<file path="src/rtl/ps2_host_tx.sv">
// ---------------------------------------------------------------------------
// ps2_host_tx
// PS/2 host-to-device command transmitter. Sends one command byte to the
// keyboard using the open-drain host-request sequence and reports whether
// the device acknowledged it. busy is also used outside this block to make
// the receive path ignore the bus while a command is in flight.
//
// Ports
//   CLOCK_50    in   system clock (50 MHz)
//   reset_n     in   asynchronous active-low reset
//   start       in   send request, only looked at in IDLE
//   cmd[7:0]    in   command byte, latched when start is accepted
//   busy        out  accepted start .. done pulse inclusive
//   done        out  one-cycle end-of-transfer pulse (success or abort)
//   ack_ok      out  device ACK seen; held until the next accepted start
//   error       out  timeout or missing ACK; held until the next accepted start
//   ps2_clk_in  in   PS2_CLK pad level
//   ps2_dat_in  in   PS2_DAT pad level
//   ps2_clk_oe  out  1 = pull PS2_CLK low, 0 = release
//   ps2_dat_oe  out  1 = pull PS2_DAT low, 0 = release
//
// State       | meaning
// ------------+-------------------------------------------------------------
// S_IDLE      | waiting for start
// S_INHIBIT   | clock held low; data pulled low on the last cycle (start bit)
// S_REQ       | clock released, data still low: request-to-send
// S_SEND      | shift D0..D7, parity, stop on device falling edges
// S_ACK       | sample device ACK on the 11th falling edge
// S_WAIT_IDLE | wait for both lines released high
// S_DONE      | one-cycle done pulse, busy drops afterwards
// ---------------------------------------------------------------------------
module ps2_host_tx #(
    parameter int CLK_INHIBIT = 5000,
    parameter int TIMEOUT     = 100000
) (
    input  logic       CLOCK_50,
    input  logic       reset_n,
    input  logic       start,
    input  logic [7:0] cmd,
    output logic       busy,
    output logic       done,
    output logic       ack_ok,
    output logic       error,
    input  logic       ps2_clk_in,
    input  logic       ps2_dat_in,
    output logic       ps2_clk_oe,
    output logic       ps2_dat_oe
);

    localparam int INH_W = $clog2(CLK_INHIBIT + 1);
    localparam int TMO_W = $clog2(TIMEOUT + 1);

    typedef enum logic [2:0] {
        S_IDLE      = 3'd0,
        S_INHIBIT   = 3'd1,
        S_REQ       = 3'd2,
        S_SEND      = 3'd3,
        S_ACK       = 3'd4,
        S_WAIT_IDLE = 3'd5,
        S_DONE      = 3'd6
    } state_t;

    state_t           r_state;
    logic [9:0]       r_frame;
    logic [3:0]       r_bitcnt;
    logic [INH_W-1:0] r_inh_cnt;
    logic [TMO_W-1:0] r_tmo;
    logic             r_busy;
    logic             r_done;
    logic             r_ack_ok;
    logic             r_error;
    logic             r_clk_oe;
    logic             r_dat_oe;

    logic             r_clk_s1;
    logic             r_clk_s2;
    logic             r_clk_prev;
    logic             r_dat_s1;
    logic             r_dat_s2;

    logic             w_fall;
    logic             w_timed;
    logic             w_watched;

    // Two-flop synchronizers; r_clk_prev gives one more stage for edge detect.
    // Cleared to 0 so that reset can never manufacture a falling edge.
    always_ff @(posedge CLOCK_50 or negedge reset_n) begin
        if (!reset_n) begin
            r_clk_s1   <= 1'b0;
            r_clk_s2   <= 1'b0;
            r_clk_prev <= 1'b0;
            r_dat_s1   <= 1'b0;
            r_dat_s2   <= 1'b0;
        end else begin
            r_clk_s1   <= ps2_clk_in;
            r_clk_s2   <= r_clk_s1;
            r_clk_prev <= r_clk_s2;
            r_dat_s1   <= ps2_dat_in;
            r_dat_s2   <= r_dat_s1;
        end
    end

    always_comb begin
        w_fall    = r_clk_prev & ~r_clk_s2;
        w_watched = (r_state == S_SEND) || (r_state == S_ACK) ||
                    (r_state == S_WAIT_IDLE);
        // Timeout only fires when no bus event rescued the counter this cycle.
        w_timed   = w_watched && !w_fall && (r_tmo == '0);
    end

    always_ff @(posedge CLOCK_50 or negedge reset_n) begin
        if (!reset_n) begin
            r_state   <= S_IDLE;
            r_frame   <= '0;
            r_bitcnt  <= '0;
            r_inh_cnt <= '0;
            r_tmo     <= '0;
            r_busy    <= 1'b0;
            r_done    <= 1'b0;
            r_ack_ok  <= 1'b0;
            r_error   <= 1'b0;
            r_clk_oe  <= 1'b0;
            r_dat_oe  <= 1'b0;
        end else begin
            r_done <= 1'b0;

            // Timeout down-counter: reloaded on every falling edge, else runs down.
            if (w_watched) begin
                if (w_fall) begin
                    r_tmo <= TMO_W'(TIMEOUT);
                end else if (r_tmo != '0) begin
                    r_tmo <= r_tmo - 1'b1;
                end
            end

            if (w_timed) begin
                r_clk_oe <= 1'b0;
                r_dat_oe <= 1'b0;
                r_error  <= 1'b1;
                r_ack_ok <= 1'b0;
                r_done   <= 1'b1;
                r_state  <= S_DONE;
            end else begin
                case (r_state)
                    S_IDLE: begin
                        if (start) begin
                            r_frame   <= {1'b1, ~^cmd, cmd};
                            r_busy    <= 1'b1;
                            r_ack_ok  <= 1'b0;
                            r_error   <= 1'b0;
                            r_clk_oe  <= 1'b1;
                            // With a one-cycle inhibit the first cycle is also the last.
                            r_dat_oe  <= (CLK_INHIBIT == 1);
                            r_inh_cnt <= INH_W'(CLK_INHIBIT - 1);
                            r_state   <= S_INHIBIT;
                        end
                    end
                    S_INHIBIT: begin
                        if (r_inh_cnt == '0) begin
                            r_clk_oe <= 1'b0;
                            r_dat_oe <= 1'b1;
                            r_state  <= S_REQ;
                        end else begin
                            r_inh_cnt <= r_inh_cnt - 1'b1;
                            if (r_inh_cnt == INH_W'(1)) begin
                                r_dat_oe <= 1'b1;
                            end
                        end
                    end
                    S_REQ: begin
                        r_bitcnt <= '0;
                        r_tmo    <= TMO_W'(TIMEOUT);
                        r_state  <= S_SEND;
                    end
                    S_SEND: begin
                        if (w_fall) begin
                            r_dat_oe <= ~r_frame[r_bitcnt];
                            r_bitcnt <= r_bitcnt + 1'b1;
                            if (r_bitcnt == 4'd9) begin
                                r_state <= S_ACK;
                            end
                        end
                    end
                    S_ACK: begin
                        if (w_fall) begin
                            if (!r_dat_s2) begin
                                r_ack_ok <= 1'b1;
                            end else begin
                                r_error <= 1'b1;
                            end
                            r_state <= S_WAIT_IDLE;
                        end
                    end
                    S_WAIT_IDLE: begin
                        if (r_clk_s2 && r_dat_s2) begin
                            r_done  <= 1'b1;
                            r_state <= S_DONE;
                        end
                    end
                    S_DONE: begin
                        r_busy  <= 1'b0;
                        r_state <= S_IDLE;
                    end
                    default: begin
                        r_clk_oe <= 1'b0;
                        r_dat_oe <= 1'b0;
                        r_busy   <= 1'b0;
                        r_state  <= S_IDLE;
                    end
                endcase
            end
        end
    end

    assign busy       = r_busy;
    assign done       = r_done;
    assign ack_ok     = r_ack_ok;
    assign error      = r_error;
    assign ps2_clk_oe = r_clk_oe;
    assign ps2_dat_oe = r_dat_oe;

endmodule
</file>
<file path="config.mk">
export PLATFORM = ihp-sg13g2
export DESIGN_NAME = ps2_host_tx
export DESIGN_NICKNAME = d
export VERILOG_FILES = /design/src/rtl/ps2_host_tx.sv
export SDC_FILE = /design/constraint.sdc
export NUM_CORES = 1
export LEC_CHECK = 0
export BUFFER_PORTS_ARGS = -buffer_cell sg13g2_buf_2
export CORE_MARGIN = 22
export CORE_UTILIZATION = 53
export CTS_CLUSTER_SIZE = 4
export DETAILED_ROUTE_END_ITERATION = 7
export GPL_TIMING_DRIVEN = 0
export MAX_ROUTING_LAYER = Metal4
export PLACE_DENSITY = 0.7
export SLEW_MARGIN = 20
export SYNTH_ARGS = -nofsm -noshare
export SYNTH_HDL_FRONTEND = slang
export SYNTH_SLANG_ARGS = --single-unit
</file>
<file path="constraint.sdc">
create_clock -name CLOCK_50 -period 3.1 [get_ports CLOCK_50]
set_input_delay 0.465 -clock CLOCK_50 [delete_from_list [all_inputs] [get_ports CLOCK_50]]
set_output_delay 0.465 -clock CLOCK_50 [all_outputs]
set_load 0.1 [all_outputs]
</file>
After elaboration in Yosys (flattened, before gate mapping)
Index checks and enable logic that the tools add are counted.
- register bits after elaboration: 58
- output and inout bits: 6
- input bits: 13
- bitwise logic cells: 5
- reduce and logical (&&, ||, !) cells: 26
- add/subtract/negate cells: 3
- $lt $le $gt $ge: 1
- mux-type cells: 42
- eq/ne operators: 22
- operators with widths (operator ; number):
    $mux W17 ; 5
    $mux W13 ; 2
    $pmux W13 S2 ; 1
    $mux W3 ; 7
    $mux W1 ; 18
    $ne A3 B3 Y1 const B ; 6
    $pmux W3 S6 ; 1
    $logic_not A17 Y1 ; 1
    $reduce_bool A17 Y1 ; 1
    $sub A17 B1 Y17 const B ; 1
    $reduce_and A4 Y1 ; 4
    $eq A13 B1 Y1 const B ; 1
    $logic_not A13 Y1 ; 1
    $sub A13 B1 Y13 const B ; 1
    $reduce_and A3 Y1 ; 4
    $reduce_or A5 Y1 ; 2
    $eq A3 B3 Y1 const B ; 3
    $pmux W4 S2 ; 1
    $reduce_xnor A8 Y1 ; 1
    $eq A3 B2 Y1 const B ; 2
    $ne A2 B2 Y1 const B ; 3
    $ne A3 B2 Y1 const B ; 2
    $pmux W1 S2 ; 3
    $reduce_and A6 Y1 ; 1
    19 further kinds ; 27

Longest topological paths before layout
Gate-level depths: netlist of run 1.
- depth in word-level cells: 7
- mapped depth: 8
- gate-level depth less buffers: 5

Least setup slack after synthesis of run 1
No wires, ideal clock.
- kind: register to register
- start point: reg r_tmo[0]
- end point: reg r_state[2]
- path slack: 1832 ps
- stages on the path, launching flop included: 7
- setup time: 124 ps
- data required time: 2976 ps
- data arrival time: 1144 ps
- path buffers: 1
- cell sequence: dfrbpq_1 or4_2 nor2_2 nand4_1 buf_4 a221oi_1 mux2_1
- longest elaborated chain between the ends: 4
- ends and longest elaborated chain (item ; line ; text):
    start, declared ; 67 ; logic [TMO_W-1:0] r_tmo;
    start signal, assigned ; 130 ; r_tmo <= TMO_W'(TIMEOUT);
    start signal, assigned ; 132 ; r_tmo <= r_tmo - 1'b1;
    start signal, assigned ; 172 ; r_tmo <= TMO_W'(TIMEOUT);
    $logic_not A17 Y1 * ; 108 ; w_timed = w_watched && !w_fall && (r_tmo == '0);
    $logic_and A1 B1 Y1 * ; 108 ;
    $ne A3 B3 Y1 (no line) or $ne A3 B2 Y1 (tied branches) ; n/a ;
    $reduce_and A6 Y1 (no line) ; n/a ;
    end signal, assigned ; 113 ; r_state <= S_IDLE;
    end signal, assigned ; 142 ; r_state <= S_DONE;
    end signal, assigned ; 155 ; r_state <= S_INHIBIT;
    end, declared ; 63 ; state_t r_state;
Mark *: on every way between the ends. The rest lies on a longest branch, timed or not.
A chain may end at the register's enable or synchronous reset.

Worst setup path after layout of run 1
- start point: reg r_inh_cnt[1]
- end point: reg r_inh_cnt[9]
- longest elaborated chain between the ends: 3
- ends and longest elaborated chain (item ; line ; text):
    start, declared ; 66 ; logic [INH_W-1:0] r_inh_cnt;
    start signal, assigned ; 154 ; r_inh_cnt <= INH_W'(CLK_INHIBIT - 1);
    start signal, assigned ; 164 ; r_inh_cnt <= r_inh_cnt - 1'b1;
    $sub A13 B1 Y13 or $logic_not A13 Y1 (tied branches) ; 164, 159 ;
    $mux W13 or $ne A2 B2 Y1 (tied branches) ; n/a ;
    $pmux W13 S2 or $reduce_and A4 Y1 (tied branches) ; n/a ;
Several ways; a longest one is shown, not always the timed one. The select of a mux whose other input is x is not followed.

==> results.yml, run 1 <==
sta:
  hold_viol: 0
  setup_tns_ns: 0
  rsz0062_at_grt: "false"
  maxSlewViolCount: 0
  tightest_slew_ns: 0.3812
  worst_slack_ns: 1.408
  fmax_mhz: 591.0
  finalCritPeriodShare_pct: 54.58
  min_period_ns: 1.692
  hold_ws_ns: 0.1920
  setup_violations: 0
  drv_fanout: 1
  slew_headroom_pct: 84.80
  skew_ns: 0.008792
setup_path:
  reg2reg_depth: 7
  r2r-start: "r_inh_cnt[1]$_DFFE_PN0P_"
  required_ns: 3.32
  crit_chain: "nor4_2 -> nand4_1 -> a22oi_1 -> buf_4 -> buf_1 -> a21oi_1 -> mux2_1"
  crit_arrival_ns: 1.91
  cp.depth: 7
  critPathLaunchType: "flip-flop"
  setup.worst_path.start: "r_inh_cnt[1]$_DFFE_PN0P_"
  cp-endpoint: "r_inh_cnt[9]$_DFFE_PN0P_"
  regToRegEndpoint: "r_inh_cnt[9]$_DFFE_PN0P_"
  ff2ff_setup_slack_ns: 1.41
  critPathMaxFanout: 8
  crit_family: "simple AND/OR/NAND/NOR gates"
  cp_num_buf_inv: 2
  slowest_stage: "nor4_2"
  end_kind: "flip-flop"
  path_class: "reg -> reg"
  max_stage_delay_ns: 0.36
layout:
  nFillCells: 536
  layout.nets: 420
  drive_above_1_share_pct: 12.65
  instances_no_fill: 411
  diodes: 0
  syn2layout_area_growth_pct: 13.33
global_routing:
  grtUsageTotal_pct: 9.215
  grt-ovfl-total: 0
  grt_pass1_wl_um: 16150
  grt_pass1_vias: 2740
  antenna_found_initial: 0
  grt_max_degree: 17
power:
  pwr-share-clk_pct: 20.5
  p_int_mw: 2.081
  p_seq_share_pct: 47.7
  comb_power_share_pct: 31.9
  p_per_area_nw_per_um2: 467.2
  leakage_nw: 297.9
  fin_total_pwr_mw: 2.998
  peakVddDrop_mv: 3.710
  power.switching_mw: 0.9167
  swShare_pct: 30.58
clock_tree:
  hold_buffers: 0
  clock_path_buffers: 2
  clk-insertion-delay-late_ns: 0.34
  cts_setup_buffers: 0
  clkSinkCount: 58
  cts_buffers: 17
  htreeDepth: 4
  cts_root_buf: "buf_4"
  cts.repair.resized: 0
  cts_tree: "done"
  clk_pin_slew_ns: 0.03
synthesis:
  synth_flop_cell: "dfrbpq_1"
  syn_avg_cell_area_um2: 16.31
  ys_warn_count: 1
  synth-seq-area-share_pct: 50.20
  netlist_instances: 347
  ys_ff_latch: 58
  synthDistinctLibCells: 35
  syn_area_um2: 5661
  syn_nets: 360
placed_design:
  numPortBuffers: 18
  hpwl_um: 7296
  pre_cts_ws_ns: 1.497
  routabilityCongestion: 0.6160
  placedCellCount: 388
floorplan:
  io_pins: 19
  rows: 27
  dieWidth_um: 147.4
  taps: 0
  dieArea_um2: 21710
  die_h_um: 147.4
  initial_core_util_pct: 53.75
  core_area_um2: 10530
status:
  violations: "fanout limit"
  status: "finished, violations left"
job:
  maxCapViolCount: 0
route:
  wl_per_cell_um: 24.03
  via_per_inst: 6.477
  ant_nets: 0
  wl_um: 9878
  num_vias: 2662
  drt_iter0_drc: 183
  drtPass1Iterations: 4
  drc_errors: 0
worst_hold_path:
  min_path_type: "reg -> reg"
[how the worst min path moves through the flow]
stage	start	end	slack, ns	cells past startpoint
2_1_floorplan	r_clk_s1$_DFF_PN0_	r_clk_s2$_DFF_PN0_	0.18	0
3_3_place_gp	r_clk_s1$_DFF_PN0_	r_clk_s2$_DFF_PN0_	0.18	0
3_5_place_dp	r_clk_s1$_DFF_PN0_	r_clk_s2$_DFF_PN0_	0.18	0
4_1_cts	r_clk_s1$_DFF_PN0_	r_clk_s2$_DFF_PN0_	0.19	0
5_1_grt	ps2_clk_in	r_clk_s1$_DFF_PN0_	0.17	1
6_report	r_clk_s1$_DFF_PN0_	r_clk_s2$_DFF_PN0_	0.19	0
[synthesized netlist by cell type (5+ instances only)]
library cell / count / area share (%)
dfrbpq_1: 58 / 50
buf_2: 5 / 0.80
nor3_1: 9 / 1.4
nand2_1: 30 / 3.8
o21ai_1: 38 / 6.1
buf_1: 5 / 0.64
inv_1: 24 / 2.3
nand2b_1: 11 / 1.8
nor2b_1: 6 / 0.96
nor2_1: 31 / 4.0
xnor2_1: 7 / 1.8
nand3_1: 9 / 1.4
a22oi_1: 10 / 1.9
a21o_1: 5 / 1.1
a221oi_1: 6 / 1.5
nand4_1: 11 / 2.1
and2_1: 11 / 1.8
a21oi_1: 28 / 4.5
mux2_1: 15 / 4.8
[layout make-up]
| type | instances | area [µm²] | area share, % |
|---|---|---|---|
| buffer | 13 | 125.2 | 1.951 |
| sequential | 58 | 2841 | 44.29 |
| clock inverter | 6 | 32.66 | 0.5090 |
| clock buffer | 17 | 391.9 | 6.109 |
| timing repair buffer | 41 | 330.2 | 5.147 |
| inverter | 24 | 130.6 | 2.036 |
| multi-input combinational | 252 | 2564 | 39.96 |
[stage by stage]
| step | instance area [µm²] | util, % |
|---|---|---|
| floorplan | 5661 | - |
| global placement | 5824 | 55.30 |
| detailed placement | 5991 | 56.88 |
| CTS | 6416 | 60.91 |
| global route | 6416 | 60.91 |
| finish | 6416 | 60.91 |
[cell usage in the layout, fill, tap and decap left out, types with 5 or more instances in the layout]
| cell | n |
|---|---|
| a221oi_1 | 6 |
| nor2b_1 | 6 |
| nand4_1 | 11 |
| buf_8 | 16 |
| o21ai_1 | 38 |
| nand2_1 | 30 |
| nor2_1 | 31 |
| buf_2 | 23 |
| a22oi_1 | 10 |
| xnor2_1 | 7 |
| inv_1 | 30 |
| nand2b_1 | 11 |
| and2_1 | 11 |
| buf_1 | 28 |
| dfrbpq_1 | 58 |
| a21oi_1 | 28 |
| nand3_1 | 9 |
| mux2_1 | 15 |
| nor3_1 | 9 |
| a21o_1 | 5 |
[sequential cells by signal, summed over array words and instances (netlist names)]
name	flops
done	1
r_frame	10
ack_ok	1
r_clk_s1	1
r_inh_cnt	13
ps2_dat_oe	1
r_bitcnt	4
error	1
r_dat_s2	1
r_clk_s2	1
ps2_clk_oe	1
r_clk_prev	1
busy	1
r_dat_s1	1
r_state	3
r_tmo	17
[power by group through the flow]
| stage | Combinational, mW | Sequential, mW | Clock (mW) |
|---|---|---|---|
| 3_5_place_dp | 0.943 | 1.44 | 0 |
| 2_1_floorplan | 0.621 | 1.51 | 0 |
| 5_1_grt | 1.05 | 1.45 | 0.659 |
| 3_3_place_gp | 0.895 | 1.43 | 0 |
| 4_1_cts | 0.952 | 1.43 | 0.626 |
| 6_report | 0.955 | 1.43 | 0.613 |
[routing by layer]
layer	vias to the layer above	global-route usage, %	wire (µm)
Metal5	-	-	0
Metal4	0	0.2361	372
Metal3	81	10.38	4424
Metal2	1190	16.66	5081
Metal1	1391	-	-
[worst reg2reg max path, stage delays in order, from the launching register on]
cell and delay, ns:
dfrbpq_1 0.22, nor4_2 0.36, nand4_1 0.35, a22oi_1 0.14, buf_4 0.13, buf_1 0.18, a21oi_1 0.07, mux2_1 0.13
[kinds of logic (layout without fill, tap and decap cells)]
family	after synthesis	after routing	share of synthesized area [%]
flip-flops	58	58	50.20
AND/OR/NAND/NOR	141	141	22.60
AO/OA/AOI/OAI	87	87	15.15
XOR/XNOR	8	8	2.051
buffers and inverters	37	101	4.520
multiplexers	16	16	5.481
No activity file was read; power rests on OpenSTA's default activity.
==> inputs of run 2 (changes only) <==
--- a/config.mk
+++ b/config.mk
@@ -12,7 +12,7 @@
 export DETAILED_ROUTE_END_ITERATION = 7
 export GPL_TIMING_DRIVEN = 0
 export MAX_ROUTING_LAYER = Metal4
-export PLACE_DENSITY = 0.7
+export PLACE_DENSITY = 0.73
 export SLEW_MARGIN = 20
 export SYNTH_ARGS = -nofsm -noshare
 export SYNTH_HDL_FRONTEND = slang
==> constraint.sdc (replaced) <==
create_clock -name CLOCK_50 -period 1.4 [get_ports CLOCK_50]
set_input_delay 0.21 -clock CLOCK_50 [delete_from_list [all_inputs] [get_ports CLOCK_50]]
set_output_delay 0.21 -clock CLOCK_50 [all_outputs]
set_load 0.1 [all_outputs]
==> run 2 against run 1 <==
The flow still finishes with violations (fanout limit); flip-flop and latch count is the same; design area grew 4.2%; sequential power grew 120%; via count grew 2.3%; fmax grew 28%; sequential share of layout area shrank 1.8 points; first-iteration DRC count grew 2.2%; non-clock buffer count grew 25; core utilization grew 2.5 points; critical path depth grew 1; largest cell class unchanged; largest power group unchanged.
==> results.yml, run 2 (synthesized netlist as in run 1, its figures left out) <==
status:
  violations: "fanout limit"
  status: "finished, violations left"
route:
  num_vias: 2723
  via_per_inst: 6.245
  wl_um: 10350
  drtPass1Iterations: 4
  wl_per_cell_um: 23.74
  drt_iter0_drc: 187
  ant_nets: 0
  drc_errors: 0
setup_path:
  max_stage_delay_ns: 0.21
  critPathMaxFanout: 8
  ff2ff_setup_slack_ns: 0.07
  setup.worst_path.start: "r_state[1]$_DFFE_PN0P_"
  critPathLaunchType: "flip-flop"
  required_ns: 1.62
  end_kind: "flip-flop"
  r2r-start: "r_state[1]$_DFFE_PN0P_"
  crit_arrival_ns: 1.54
  reg2reg_depth: 8
  slowest_stage: "dfrbpq_2"
  crit_chain: "buf_8 -> nand3b_1 -> buf_2 -> a21oi_2 -> nand4_1 -> buf_4 -> a221oi_1 -> mux2_1"
  cp-endpoint: "r_state[2]$_DFFE_PN0P_"
  regToRegEndpoint: "r_state[2]$_DFFE_PN0P_"
  path_class: "reg -> reg"
clock_tree:
  clkSinkCount: 58
  cts_root_buf: "buf_4"
  clock_path_buffers: 2
  clk_pin_slew_ns: 0.03
  cts_tree: "done"
  clk-insertion-delay-late_ns: 0.33
  htreeDepth: 4
  cts_buffers: 17
sta:
  setup_violations: 0
  maxSlewViolCount: 0
  tightest_slew_ns: 0.3456
  skew_ns: 0.005790
  setup_tns_ns: 0
  drv_fanout: 1
  slew_headroom_pct: 86.22
  min_period_ns: 1.326
  fmax_mhz: 754.2
  finalCritPeriodShare_pct: 94.70
  hold_viol: 0
placed_design:
  numPortBuffers: 18
  placedCellCount: 387
  routabilityCongestion: 0.6007
  hpwl_um: 7261
  dpl-instance-area_um2: 5984
floorplan:
  die_h_um: 147.4
  dieWidth_um: 147.4
  io_pins: 19
  dieArea_um2: 21710
  rows: 27
  core_area_um2: 10530
  taps: 0
  initial_core_util_pct: 53.75
global_routing:
  antenna_found_initial: 0
  grt-ovfl-total: 0
  grt_pass1_vias: 2848
  grt_max_degree: 17
  grt_pass1_wl_um: 16540
  grtUsageTotal_pct: 9.332
layout:
  drive_above_1_share_pct: 15.14
  final_core_util_pct: 63.46
  layout_commonest_cell: "dfrbpq_1"
  largest_reg_flops: 17
  syn2layout_area_growth_pct: 18.08
  regMostFlops: "r_tmo"
  instances_no_fill: 436
  layout.nets: 445
  final_cell_mix: "dfrbpq_1 (57), buf_1 (43), o21ai_1 (38)"
  diodes: 0
  top_regs: "r_tmo x17, r_inh_cnt x13, r_frame x10"
  final_area_um2: 6684
power:
  swShare_pct: 30.72
  p_int_mw: 4.715
  fin_total_pwr_mw: 6.805
  p_per_area_nw_per_um2: 1018
  leakage_nw: 281.2
  peakVddDrop_mv: 15.11
  p_seq_share_pct: 46.9
  power.switching_mw: 2.090
  comb_power_share_pct: 33.3
  pwr-share-clk_pct: 19.9
worst_hold_path:
  min_path_type: "in -> reg"
job:
  maxCapViolCount: 0
run 2: cell types whose count changed in the layout (fill, tap and decap cells not counted), sizes merged:
cell	before	now
buf	71	94
dlygate4sd3	0	2
run 2: area by class of cell:
type                    count  area, µm²
flip-flops and latches     58       2843
plain buffers              12      116.1
clock buffers              17      391.9
multi-input cells         252       2596
inverters                  24      130.6
fillers                   531       3848
repair buffers             67      573.4
clock inverters             6      32.66
run 2: layer usage:
| layer | GRT usage, % | part of all wire [%] | vias to the layer above | routed length [µm] |
|---|---|---|---|---|
| Metal5 | - | 0 | - | 0 |
| Metal1 | - | - | 1441 | - |
| Metal4 | 0 | 2.9 | 0 | 296 |
| Metal2 | 17.47 | 55 | 1223 | 5672 |
| Metal3 | 10.23 | 42 | 59 | 4382 |
run 2: metrics by stage:
| stage | hold WS, ns | setup slack, ns |
|---|---|---|
| 2_1_floorplan | 0.1836 | 0.1320 |
| 3_3_place_gp | 0.1846 | -0.001105 |
| 3_5_place_dp | 0.1842 | -0.1933 |
| 4_1_cts | 0.06470 | 0.001476 |
| 5_1_grt | 0.05744 | -0.04036 |
| 6_report | 0.08253 | 0.07417 |
run 2: timing repair:
item	CTS	global route
setup endpoints to repair	29	22
setup buffers	9	16
gates cloned	0	0
resized for setup	7	11
hold buffers	2	0
pin swaps	6	8
endpoints found under the hold margin	2	0
run 2: worst min path at each step:
| stage | startpoint | to | depth (start not counted) |
|---|---|---|---|
| finish | cmd[1] | r_frame[1]$_DFFE_PN0P_ | 2 |
| global route | cmd[3] | r_frame[3]$_DFFE_PN0P_ | 2 |
| CTS | cmd[3] | r_frame[3]$_DFFE_PN0P_ | 2 |
| detailed placement | r_dat_s1$_DFF_PN0_ | r_dat_s2$_DFF_PN0_ | 0 |
| global placement | r_dat_s1$_DFF_PN0_ | r_dat_s2$_DFF_PN0_ | 0 |
| floorplan | r_clk_s1$_DFF_PN0_ | r_clk_s2$_DFF_PN0_ | 0 |
run 2: power by group through the flow:
stage / Clock [mW] / Sequential [mW] / Combinational (mW)
3_5_place_dp: 0 / 3.18 / 2.10
5_1_grt: 1.46 / 3.24 / 2.47
6_report: 1.35 / 3.19 / 2.26
2_1_floorplan: 0 / 3.34 / 1.38
4_1_cts: 1.39 / 3.17 / 2.17
3_3_place_gp: 0 / 3.17 / 1.98
run 2: worst max-delay path: cells and delay by family, from the launching register on:
kind	cells	cell delay, ns
compound gates	2	0.25
buf+inv	3	0.31
flops	1	0.21
mux	1	0.20
simple gates	2	0.23
